`src/rtl/escalonador_quantum.sv`:
```
// Quantum-based preemption scheduler: counts user-mode instruction cycles and traps to the kernel on expiry or halt.
// Optional build macro INT_STATS_EN adds a saturating clock-interrupt counter on ContagemInterrupcoes.
module escalonador_quantum #(
  parameter int                  PC_WIDTH      = 11,
  parameter int                  QUANTUM_WIDTH = 16,
  parameter logic [PC_WIDTH-1:0] KERNEL_LIMIT  = PC_WIDTH'(64)
) (
  input  logic                     Clock,
  input  logic                     Reset,
  input  logic                     Halt,
  input  logic                     SetClock,
  input  logic [QUANTUM_WIDTH-1:0] TempoQuantum,
  input  logic                     GetInterruption,
  input  logic [PC_WIDTH-1:0]      PCAtual,
  input  logic [PC_WIDTH-1:0]      PCProximo,
  output logic                     IntClk,
  output logic                     IntHalt,
  output logic [31:0]              QualInterrupcao,
  output logic [PC_WIDTH-1:0]      BufferPC,
  output logic                     Ativo,
  output logic [15:0]              ContagemInterrupcoes
);

  typedef enum logic [1:0] {
    ST_IDLE = 2'd0,
    ST_RUN  = 2'd1,
    ST_PEND = 2'd2
  } state_t;

  typedef enum logic [1:0] {
    CAUSE_NONE  = 2'd0,
    CAUSE_CLOCK = 2'd1,
    CAUSE_HALT  = 2'd2
  } cause_t;

  state_t                  state, state_next;
  cause_t                  cause, cause_next;
  logic [QUANTUM_WIDTH-1:0] q, q_next;
  logic [QUANTUM_WIDTH-1:0] c, c_next;
  logic [PC_WIDTH-1:0]     buffer_pc, buffer_pc_next;
  logic                    int_clk, int_halt;
  logic                    user_code;

  assign user_code = (PCAtual >= KERNEL_LIMIT);

  // Priority inside IDLE/RUN: Halt, then SetClock, then quantum expiry.
  // SetClock always refreshes Q, so a same-cycle Halt or acknowledge reloads C from the new quantum.
  always_comb begin
    // NOTE: every signal gets its hold value first so no branch can infer a latch.
    state_next     = state;
    cause_next     = cause;
    q_next         = SetClock ? TempoQuantum : q;
    c_next         = c;
    buffer_pc_next = buffer_pc;
    int_clk        = 1'b0;
    int_halt       = 1'b0;

    unique case (state)
      ST_IDLE, ST_RUN: begin
        if (Halt) begin
          int_halt   = 1'b1;
          cause_next = CAUSE_HALT;
          c_next     = q_next;
          state_next = ST_PEND;
        end else if (SetClock) begin
          if (TempoQuantum != '0) begin
            c_next     = TempoQuantum;
            state_next = ST_RUN;
          end else begin
            state_next = ST_IDLE;
          end
        end else if (state == ST_RUN && user_code) begin
          if (c == QUANTUM_WIDTH'(1)) begin
            int_clk        = 1'b1;
            buffer_pc_next = PCProximo;
            cause_next     = CAUSE_CLOCK;
            c_next         = q;
            state_next     = ST_PEND;
          end else if (c > QUANTUM_WIDTH'(1)) begin
            c_next = c - QUANTUM_WIDTH'(1);
          end
        end
      end
      ST_PEND: begin
        // Counter stays frozen while the kernel services the trap.
        if (Halt) begin
          int_halt   = 1'b1;
          cause_next = CAUSE_HALT;
        end else if (GetInterruption) begin
          cause_next = CAUSE_NONE;
          c_next     = q_next;
          state_next = (q_next != '0) ? ST_RUN : ST_IDLE;
        end
      end
      default: state_next = ST_IDLE;
    endcase
  end

  always_ff @(posedge Clock or negedge Reset) begin
    // NOTE: sequential state uses non-blocking assignments so all registers update from pre-edge values.
    if (!Reset) begin
      state     <= ST_IDLE;
      cause     <= CAUSE_NONE;
      q         <= '0;
      c         <= '0;
      buffer_pc <= '0;
    end else begin
      state     <= state_next;
      cause     <= cause_next;
      q         <= q_next;
      c         <= c_next;
      buffer_pc <= buffer_pc_next;
    end
  end

  // Pulses are combinational; gating with Reset keeps them low while reset is held.
  assign IntClk          = int_clk & Reset;
  assign IntHalt         = int_halt & Reset;
  assign QualInterrupcao = {30'd0, cause};
  assign BufferPC        = buffer_pc;
  assign Ativo           = (state == ST_RUN);

`ifdef INT_STATS_EN
  logic [15:0] int_count;

  always_ff @(posedge Clock or negedge Reset) begin
    if (!Reset) begin
      int_count <= '0;
    end else if (int_clk && int_count != 16'hFFFF) begin
      int_count <= int_count + 16'd1;
    end
  end

  assign ContagemInterrupcoes = int_count;
`else
  assign ContagemInterrupcoes = '0;
`endif

endmodule

```
`config.mk`:
```
export PLATFORM = asap7
export DESIGN_NAME = escalonador_quantum
export DESIGN_NICKNAME = d
export VERILOG_FILES = /design/src/rtl/escalonador_quantum.sv
export SDC_FILE = /design/constraint.sdc
export NUM_CORES = 1
export LEC_CHECK = 0
export BUFFER_PORTS_ARGS = -buffer_cell BUFx2_ASAP7_75t_R
export CORE_ASPECT_RATIO = 0.9
export CORE_MARGIN = 1.5
export CORE_UTILIZATION = 35
export CORNER = BC
export DETAILED_ROUTE_END_ITERATION = 10
export PLACE_DENSITY = 0.67
export SYNTH_ARGS = -nofsm -noshare
export SYNTH_HDL_FRONTEND = slang
export SYNTH_SLANG_ARGS = --single-unit
```
`constraint.sdc`:
```
# times in ps, capacitances in fF
create_clock -name Clock -period 280 [get_ports Clock]
set_input_delay 14 -clock Clock [delete_from_list [all_inputs] [get_ports Clock]]
set_output_delay 14 -clock Clock [all_outputs]
set_load 5 [all_outputs]
```
==> impl_metrics.csv, run 1 <==
group,metric,value,unit
placement,dp_cells,522,
layout,nNetsFinal,545,
timing,slew-limit-headroom,0.733,
timing,rsz0062_at_grt,"false",
global_routing,grt_pass1_vias,3418,
timing,report.final.slew_viol_count,0,
cts,root_buffer,"BUFx4",
synth,synth_area,47.4,um^2
setup_path,slowest_delay,55,ps
synth,avgSynthCellArea,0.132,um^2
outcome,status,"completed",
layout,final_core_util,0.437,
run,max_cap_violations,0,
layout,seq_area,17.8,um^2
routing,routed-via-count,3620,
global_routing,track_usage,0.0590,
floorplanning,initial_core_util,0.358,
setup_path,r2r_end,"c[6]$_DFFE_PN0P_",
cts,clk_pin_slew,24,ps
setup_path,cp.required,266,ps
cts,cts_tree,"built",
layout,final_common_cell,"BUFx2",
routing,ant_nets,0,
cts,cts_buffers,5,
setup_path,cp-end-kind,"primary output",
setup_path,r2r-start,"c[0]$_DFFE_PN0P_",
synth,synth_top_flop_cell,"DFFASRHQNx1",
power_and_ir_drop,peakVddDrop,4.44,mV
floorplanning,rows,40,
layout,fill_cells,649,
layout,syn_to_final_growth,21.9,%
floorplanning,core,132,um^2
power_and_ir_drop,leakage,28.5,nW
synth,synthCells,359,
synth,synthArstFlopShare,1.00,
timing,finClkSkew,4.60,ps
layout,fin_cells,583,
layout,drive_gt1_frac,0.402,
synth,ys_ff_latch,47,
floorplanning,die-area,214,um^2
synth,yosysUniqueCellTypes,40,
setup_path,startpoint,"c[4]$_DFFE_PN0P_",
timing,worstMarginPinSlew,85.4,ps
placement,post-dp-hpwl,794,um
setup_path,worst_ep_arrival_time,242,ps
global_routing,grt_pass1_wl,1650,um
routing,dr.first_iter.drc_count,141,
routing,dr.pass1.iters,4,
floorplanning,die_w,15.3,um
cts,clk_latency,46,ps
setup_path,path_max_fanout,14,
timing,tns,0,ps
timing,period_share,0.913,
layout,multiInputGateArea,22.4,um^2
synth,ys_warn_count,1,
placement,io_buffers,52,
power_and_ir_drop,powerDensity,19800,nW/um^2
setup_path,reg2regPathDepth,6,
timing,fin_crit,256,ps
setup_path,crit_chain,"AND3x1 -> AND5x2 -> AND3x4 -> AND3x1 -> BUFx2",
routing,viasPerCell,6.21,
synth,yosysSeqAreaShare,0.376,
setup_path,cp_slowest_cell,"DFFASRHQNx1",
setup_path,rrSetupSlack,36,ps
global_routing,grt_overflow,0,
global_routing,grt_max_degree,27,
floorplanning,die_h,14.0,um
timing,fmax,3910,MHz
cts,cts_sinks,47,
placement,gp_congestion,0.549,
cts,htreeDepth,2,
routing,drt-wirelength-per-cell,1.82,um
routing,drc,0,
setup_path,setup.worst_path.end,"IntClk",
setup_path,timing.critical_path.mode_cell,"AND3x1",
cts,clk_path_buf_depth,2,
layout,final_cell_mix,"BUFx2, DFFASRHQNx1, TIEHIx1",
floorplanning,ioPinCount,105,
timing,whs,1.89,ps
layout,n_antenna_cell,0,
setup_path,cp-start-kind,"flip-flop",
setup_path,criticalPathCategory,"reg -> out",
routing,wl,1060,um
timing,final_hold_viol_count,0,
timing,final-setup-viol-count,0,
hold_path,min_path_type,"in -> reg",
synth_stat cells (3+ instances only):
master       count  area share
BUFx2           54       0.083
XOR2x2           4       0.014
BUFx6f           6       0.018
OAI21x1          9       0.022
OA21x2          29       0.062
NAND2x1         20       0.037
AO21x1          30       0.055
AOI21x1          4      0.0098
BUFx3            4      0.0074
AND2x2          13       0.024
AOI211x1         5       0.018
INVx1           38       0.035
OAI22x1          6       0.018
OA211x2          8       0.020
XNOR2x2          6       0.020
AND3x1          11       0.020
OR4x1            5       0.011
AO32x1           4      0.0098
NAND3x1          3       0.010
OR2x2           12       0.022
OR5x1            3      0.0074
AND4x1           4      0.0086
DFFASRHQNx1     47        0.38
AO221x1          4       0.012
AND5x2           3       0.018
OR3x1            8       0.015
cells by family (layout without fill, tap and decap cells):
logic type | Yosys count | count (layout) | share of synthesized area
DFF | 47 | 47 | 0.376
buffers and inverters | 106 | 159 | 0.152
xor gates and xnor gates | 10 | 10 | 0.0338
and+or+nand+nor | 90 | 90 | 0.192
other | 2 | 93 | 0.00184
AOI/OAI and AO/OA | 104 | 104 | 0.245
through the flow:
step	instance area, um^2	worst slack [ps]	total power [mW]
floorplan	51.4	68.3	0.911
global placement	52.7	29.8	0.929
detailed placement	52.7	27.1	0.932
CTS	57.4	0.537	1.13
global route	57.8	18.1	1.18
finish	57.8	24.4	1.14
layer usage:
layer | routed length, um | vias up | track usage
M7 | 0 | - | 0
M6 | 0 | 0 | 0
M5 | 42 | 0 | 0.0166
M4 | 128 | 51 | 0.0202
M3 | 475 | 263 | 0.110
M2 | 416 | 1931 | 0.143
M1 | - | 1375 | -
registers in the layout, summed over array words and instances, names as in the netlist:
signal / count
BufferPC: 11
c: 16
cause: 2
q: 16
state: 2
final cells by class:
type / count / area share
Timing Repair Buffer: 111 / 0.144
Sequential cell: 47 / 0.308
Tap cell: 80 / 0.0403
Inverter: 40 / 0.0310
Clock inverter: 1 / 0.00176
Tie cell: 93 / 0.0703
Multi-Input combinational cell: 204 / 0.388
Clock buffer: 7 / 0.0169
where the power goes:
group,internal (mW),switching (mW),total (mW),leakage (nW)
Sequential,0.301,0.0841,0.385,5.39
Combinational,0.286,0.290,0.576,22.2
Clock,0.0941,0.0881,0.182,0.919
Total,0.681,0.462,1.14,28.5
repair_timing:
item,CTS,global route
endpoints found under the setup margin,1,1
gates resized for setup,1,0
hold endpoints to repair,50,3
hold buffers,47,1
pin swaps,0,1
setup buffers,1,4
cloned,0,0
worst min-delay path by stage:
stage | from | to | slack, ps | cells after the start
after floorplan | Reset | BufferPC[0]$_DFFE_PN0P_ | -3 | 0
after global placement | Reset | cause[1]$_DFFE_PN0P_ | 28 | 1
after detailed placement | Reset | cause[1]$_DFFE_PN0P_ | 27 | 1
after CTS | Reset | state[1]$_DFFE_PN0P_ | 0.8 | 3
after global routing | SetClock | state[0]$_DFFE_PN0P_ | 1 | 3
final | SetClock | state[0]$_DFFE_PN0P_ | 2 | 3
worst max-delay path, delay by kind of cell (launching register included):
| family | cells | cell delay [ps] |
|---|---|---|
| flops | 1 | 55 |
| simple gates | 4 | 118 |
| buf+inv | 1 | 20 |
Note: power is estimated with default switching activity, not from simulation.
==> run 2, diff against run 1 <==
--- a/config.mk
+++ b/config.mk
@@ -8,10 +8,10 @@
 export BUFFER_PORTS_ARGS = -buffer_cell BUFx2_ASAP7_75t_R
 export CORE_ASPECT_RATIO = 0.9
 export CORE_MARGIN = 1.5
-export CORE_UTILIZATION = 35
+export CORE_UTILIZATION = 54
 export CORNER = BC
 export DETAILED_ROUTE_END_ITERATION = 10
-export PLACE_DENSITY = 0.67
+export PLACE_DENSITY = 0.92
 export SYNTH_ARGS = -nofsm -noshare
 export SYNTH_HDL_FRONTEND = slang
 export SYNTH_SLANG_ARGS = --single-unit
==> impl_metrics.csv, run 2 (synthesis gave the netlist of run 1 again) <==
group,metric,value,unit
floorplanning,die_w,12.9,um
global_routing,grt_pass1_wl,1660,um
routing,wl,1050,um
routing,drt-wirelength-per-cell,1.87,um
layout,fill_cells,414,
hold_path,hold_depth,3,
floorplanning,rows,32,
layout,final_core_util,0.664,
routing,route.m4.wl,119,um
setup_path,reg2regPathDepth,6,
placement,io_buffers,52,
routing,drc,0,
cts,cts_resized,0,
timing,report.final.slew_viol_count,0,
timing,fin_crit,266,ps
cts,holdBufCountCts,45,
routing,ant_nets,0,
timing,fmax,3760,MHz
layout,final_common_cell,"BUFx2",
setup_path,path_max_fanout,14,
setup_path,cp_slowest_cell,"DFFASRHQNx1",
power_and_ir_drop,powerDensity,19200,nW/um^2
setup_path,crit_buf_inv,1,
cts,clk_latency,42,ps
timing,rsz0062_at_grt,"false",
routing,dr.first_iter.drc_count,123,
layout,drive_gt1_frac,0.393,
placement,gp_congestion,0.562,
global_routing,grt_overflow,0,
setup_path,cp-end-kind,"primary output",
timing,whs,2.86,ps
setup_path,crit_chain,"AND5x2 -> AND5x2 -> AND3x2 -> AND3x1 -> BUFx2",
hold_path,min_path_type,"in -> reg",
power_and_ir_drop,p_total,1.08,mW
timing,tns,0,ps
timing,period_share,0.950,
layout,n_antenna_cell,0,
timing,finClkSkew,3.88,ps
timing,slew-limit-headroom,0.729,
routing,viasPerCell,6.66,
timing,final_hold_viol_count,0,
floorplanning,die-area,153,um^2
global_routing,track_usage,0.0820,
routing,drt-m2-wl,355,um
layout,final_cell_mix,"BUFx2, DFFASRHQNx1, TIEHIx1",
global_routing,grt_max_degree,33,
run,max_cap_violations,0,
setup_path,criticalPathCategory,"reg -> out",
placement,post-dp-hpwl,782,um
power_and_ir_drop,leakage,27.6,nW
timing,worstMarginPinSlew,86.8,ps
setup_path,timing.critical_path.mode_cell,"AND5x2",
placement,dp_cells,505,
setup_path,cp-start-kind,"flip-flop",
routing,routed-via-count,3731,
cts,root_buffer,"BUFx2",
setup_path,worst_ep_arrival_time,252,ps
cts,cts_buffers,5,
timing,final-setup-viol-count,0,
cts,cts_tree,"built",
routing,dr.pass1.iters,4,
global_routing,grt_pass1_vias,3483,
setup_path,slowest_delay,64,ps
setup_path,cp.required,266,ps
outcome,status,"completed",
floorplanning,core,84.9,um^2
layout,nNetsFinal,538,
setup_path,cp_top_family,"simple AND/OR/NAND/NOR gates",
floorplanning,ioPinCount,105,
cts,post-cts-setup-buffer-count,0,
setup_path,cp_num_cells,5,
floorplanning,die_h,11.9,um
cts,clk_pin_slew,32,ps
power_and_ir_drop,peakVddDrop,7.31,mV
cts,clk_path_buf_depth,2,
layout,fin_cells,560,
routing,dr_wl_m3,517,um
cts,htreeDepth,2,
floorplanning,initial_core_util,0.559,
cts,cts_sinks,47,
layout,syn_to_final_growth,18.8,%
## run 2: area by class of cell
type	instances	area, um^2	share of cell area
multi-input combinational	204	22.3	0.396
sequential	47	17.8	0.316
timing repair buffer	104	7.71	0.137
tie	93	4.07	0.0722
tap	64	1.87	0.0331
inverter	40	1.79	0.0318
clock buffer	7	0.671	0.0119
clock inverter	1	0.0875	0.00155
## run 2: worst reg2reg max path, delay by kind of cell, from the launching register on
family	cells	stage delay, ps
AND/OR/NAND/NOR	4	123
AO/OA/AOI/OAI	2	45
flip-flops	1	64
## run 2: final timing paths
| check | startpoint | end | slack [ps] |
|---|---|---|---|
| setup / recovery | c[8]$_DFFE_PN0P_ | IntClk | 14 |
| hold / removal | TempoQuantum[13] | q[13]$_DFF_PN0_ | 3 |
| setup reg to reg | c[8]$_DFFE_PN0P_ | c[6]$_DFFE_PN0P_ | 35 |
| hold reg to reg | cause[1]$_DFFE_PN0P_ | cause[1]$_DFFE_PN0P_ | 39 |
| max in group asynchronous | Reset | c[11]$_DFFE_PN0P_ | 240 |
| min in group asynchronous | Reset | cause[1]$_DFFE_PN0P_ | 10 |
## run 2: routing by layer
metal  global-route usage  up-vias  part of all wire
M3                  0.175      321              0.49
M6                      0        0                 0
M4                 0.0221       62              0.11
M7                      0        -                 0
M2                  0.178     1987              0.34
M1                      -     1361                 -
M5                 0.0219        0             0.051
## run 2: through the flow
stage	setup slack [ps]	area, um^2
after CTS	15.6	56.2
after floorplan	68.3	51.4
after detailed placement	43.2	52.2
after global routing	7.32	56.4
after global placement	46.1	52.2
final	14.0	56.4
## run 2: power breakdown
part / leakage, nW / total, mW / switching (mW) / internal (mW)
clock network: 0.554 / 0.139 / 0.0837 / 0.0557
registers: 5.39 / 0.395 / 0.0941 / 0.301
logic: 21.7 / 0.547 / 0.278 / 0.269
total: 27.6 / 1.08 / 0.456 / 0.625
==> run 3, diff against run 2 <==
--- a/config.mk
+++ b/config.mk
@@ -11,6 +11,7 @@
 export CORE_UTILIZATION = 54
 export CORNER = BC
 export DETAILED_ROUTE_END_ITERATION = 10
+export MAX_ROUTING_LAYER = M5
 export PLACE_DENSITY = 0.92
 export SYNTH_ARGS = -nofsm -noshare
 export SYNTH_HDL_FRONTEND = slang
==> impl_metrics.csv, run 3 (synthesis gave the netlist of run 1 again) <==
group,metric,value,unit
routing,drc,0,
cts,post-cts-setup-buffer-count,0,
timing,fmax,3750,MHz
cts,clk_latency,42,ps
floorplanning,die-area,153,um^2
outcome,status,"completed",
setup_path,worst_ep_arrival_time,253,ps
routing,drt-wirelength-per-cell,1.87,um
hold_path,hold_path.startpoint,"TempoQuantum[14]",
placement,gp_congestion,0.638,
global_routing,grt_pass1_vias,3434,
layout,drive_gt1_frac,0.393,
placement,dpl_cell_area,52.2,um^2
routing,dr.pass1.iters,4,
cts,cts_resized,0,
routing,ant_nets,0,
layout,n_antenna_cell,0,
setup_path,criticalPathCategory,"reg -> out",
setup_path,setup.worst_path.end,"IntClk",
cts,clk_path_buf_depth,2,
power_and_ir_drop,leakage,27.6,nW
floorplanning,core,84.9,um^2
timing,report.final.slew_viol_count,0,
layout,stdcell_area,56.4,um^2
cts,cts_tree,"built",
setup_path,startpoint,"c[8]$_DFFE_PN0P_",
timing,worstMarginPinSlew,86.0,ps
setup_path,reg2regPathDepth,6,
cts,clk_pin_slew,32,ps
timing,slew-limit-headroom,0.731,
placement,io_buffers,52,
floorplanning,die_h,11.9,um
timing,rsz0062_at_grt,"false",
setup_path,cp-end-kind,"primary output",
placement,post-dp-hpwl,786,um
timing,finClkSkew,4.25,ps
setup_path,r2r-start,"c[8]$_DFFE_PN0P_",
cts,htreeDepth,2,
routing,wl,1050,um
setup_path,path_max_fanout,14,
setup_path,rrSetupSlack,37,ps
global_routing,grt_overflow,0,
layout,nNetsFinal,538,
layout,final_cell_mix,"BUFx2, DFFASRHQNx1, TIEHIx1",
routing,drt-m2-wl,360,um
layout,final_common_cell,"BUFx2",
setup_path,cp.required,266,ps
timing,final-setup-viol-count,0,
floorplanning,die_w,12.9,um
routing,top_layer_used,"M5",
timing,tns,0,ps
global_routing,grt_pass1_wl,1660,um
run,max_cap_violations,0,
timing,fin_crit,267,ps
power_and_ir_drop,powerDensity,19100,nW/um^2
routing,viasPerCell,6.54,
global_routing,track_usage,0.107,
routing,dr_wl_m3,523,um
hold_path,min_path_type,"in -> reg",
cts,cts_buffers,5,
timing,period_share,0.954,
layout,syn_to_final_growth,18.8,%
global_routing,grt_max_degree,33,
routing,route.m4.wl,114,um
cts,cts_sinks,47,
cts,root_buffer,"BUFx2",
routing,routed-via-count,3665,
timing,final_hold_viol_count,0,
power_and_ir_drop,peakVddDrop,7.36,mV
floorplanning,ioPinCount,105,
setup_path,r2r_end,"c[6]$_DFFE_PN0P_",
floorplanning,rows,32,
floorplanning,initial_core_util,0.559,
routing,dr.first_iter.drc_count,92,
setup_path,cp-start-kind,"flip-flop",
run 3: how the worst min path moves through the flow:
stage | endpoint | slack, ps | cells after the start
after global routing | q[14]$_DFF_PN0_ | 0.2 | 3
after floorplan | BufferPC[0]$_DFFE_PN0P_ | -3 | 0
after CTS | BufferPC[0]$_DFFE_PN0P_ | 0.2 | 3
after detailed placement | cause[1]$_DFFE_PN0P_ | 21 | 1
final | q[14]$_DFF_PN0_ | 3 | 3
after global placement | cause[1]$_DFFE_PN0P_ | 22 | 1
run 3: stage by stage:
stage	utilization	instances	setup WS [ps]	power, mW	hold slack (ps)
3_3_place_gp	0.614	505	46.1	0.917	21.5
4_1_cts	0.662	558	15.3	1.07	0.249
5_1_grt	0.664	560	6.69	1.11	0.249
3_5_place_dp	0.614	505	43.5	0.928	21.2
2_1_floorplan	-	450	68.3	0.911	-2.90
6_report	0.664	560	13.0	1.08	2.67
run 3: layer usage:
| layer | vias to the layer above | global-route usage |
|---|---|---|
| M7 | - | - |
| M6 | 0 | - |
| M2 | 1931 | 0.181 |
| M5 | 0 | 0.0186 |
| M1 | 1361 | - |
| M4 | 63 | 0.0218 |
| M3 | 310 | 0.178 |
run 3: report_power, final:
part	total [mW]	internal [mW]	switching (mW)
sequential	0.394	0.301	0.0937
clock	0.139	0.0556	0.0834
combinational	0.544	0.269	0.275
total	1.08	0.625	0.453
run 3: timing repair:
| item | in CTS | in global routing |
|---|---|---|
| endpoints found under the hold margin | 42 | 7 |
| hold buffers | 45 | 2 |
| setup endpoints to repair | 0 | 0 |
run 3: cell type report:
class                      instances  area (um^2)
timing repair buffer             104         7.71
sequential                        47         17.8
clock buffer                       7        0.671
clock inverter                     1       0.0875
tap                               64         1.87
tie                               93         4.07
inverter                          40         1.79
fill                             409         28.6
multi-input combinational        204         22.3
run 3: worst max-delay path, cell delays in order (launching register included):
cell and delay, ps:
DFFASRHQNx1 64, AND5x2 36, AND5x2 30, AND3x2 37, AND3x1 21, BUFx2 20
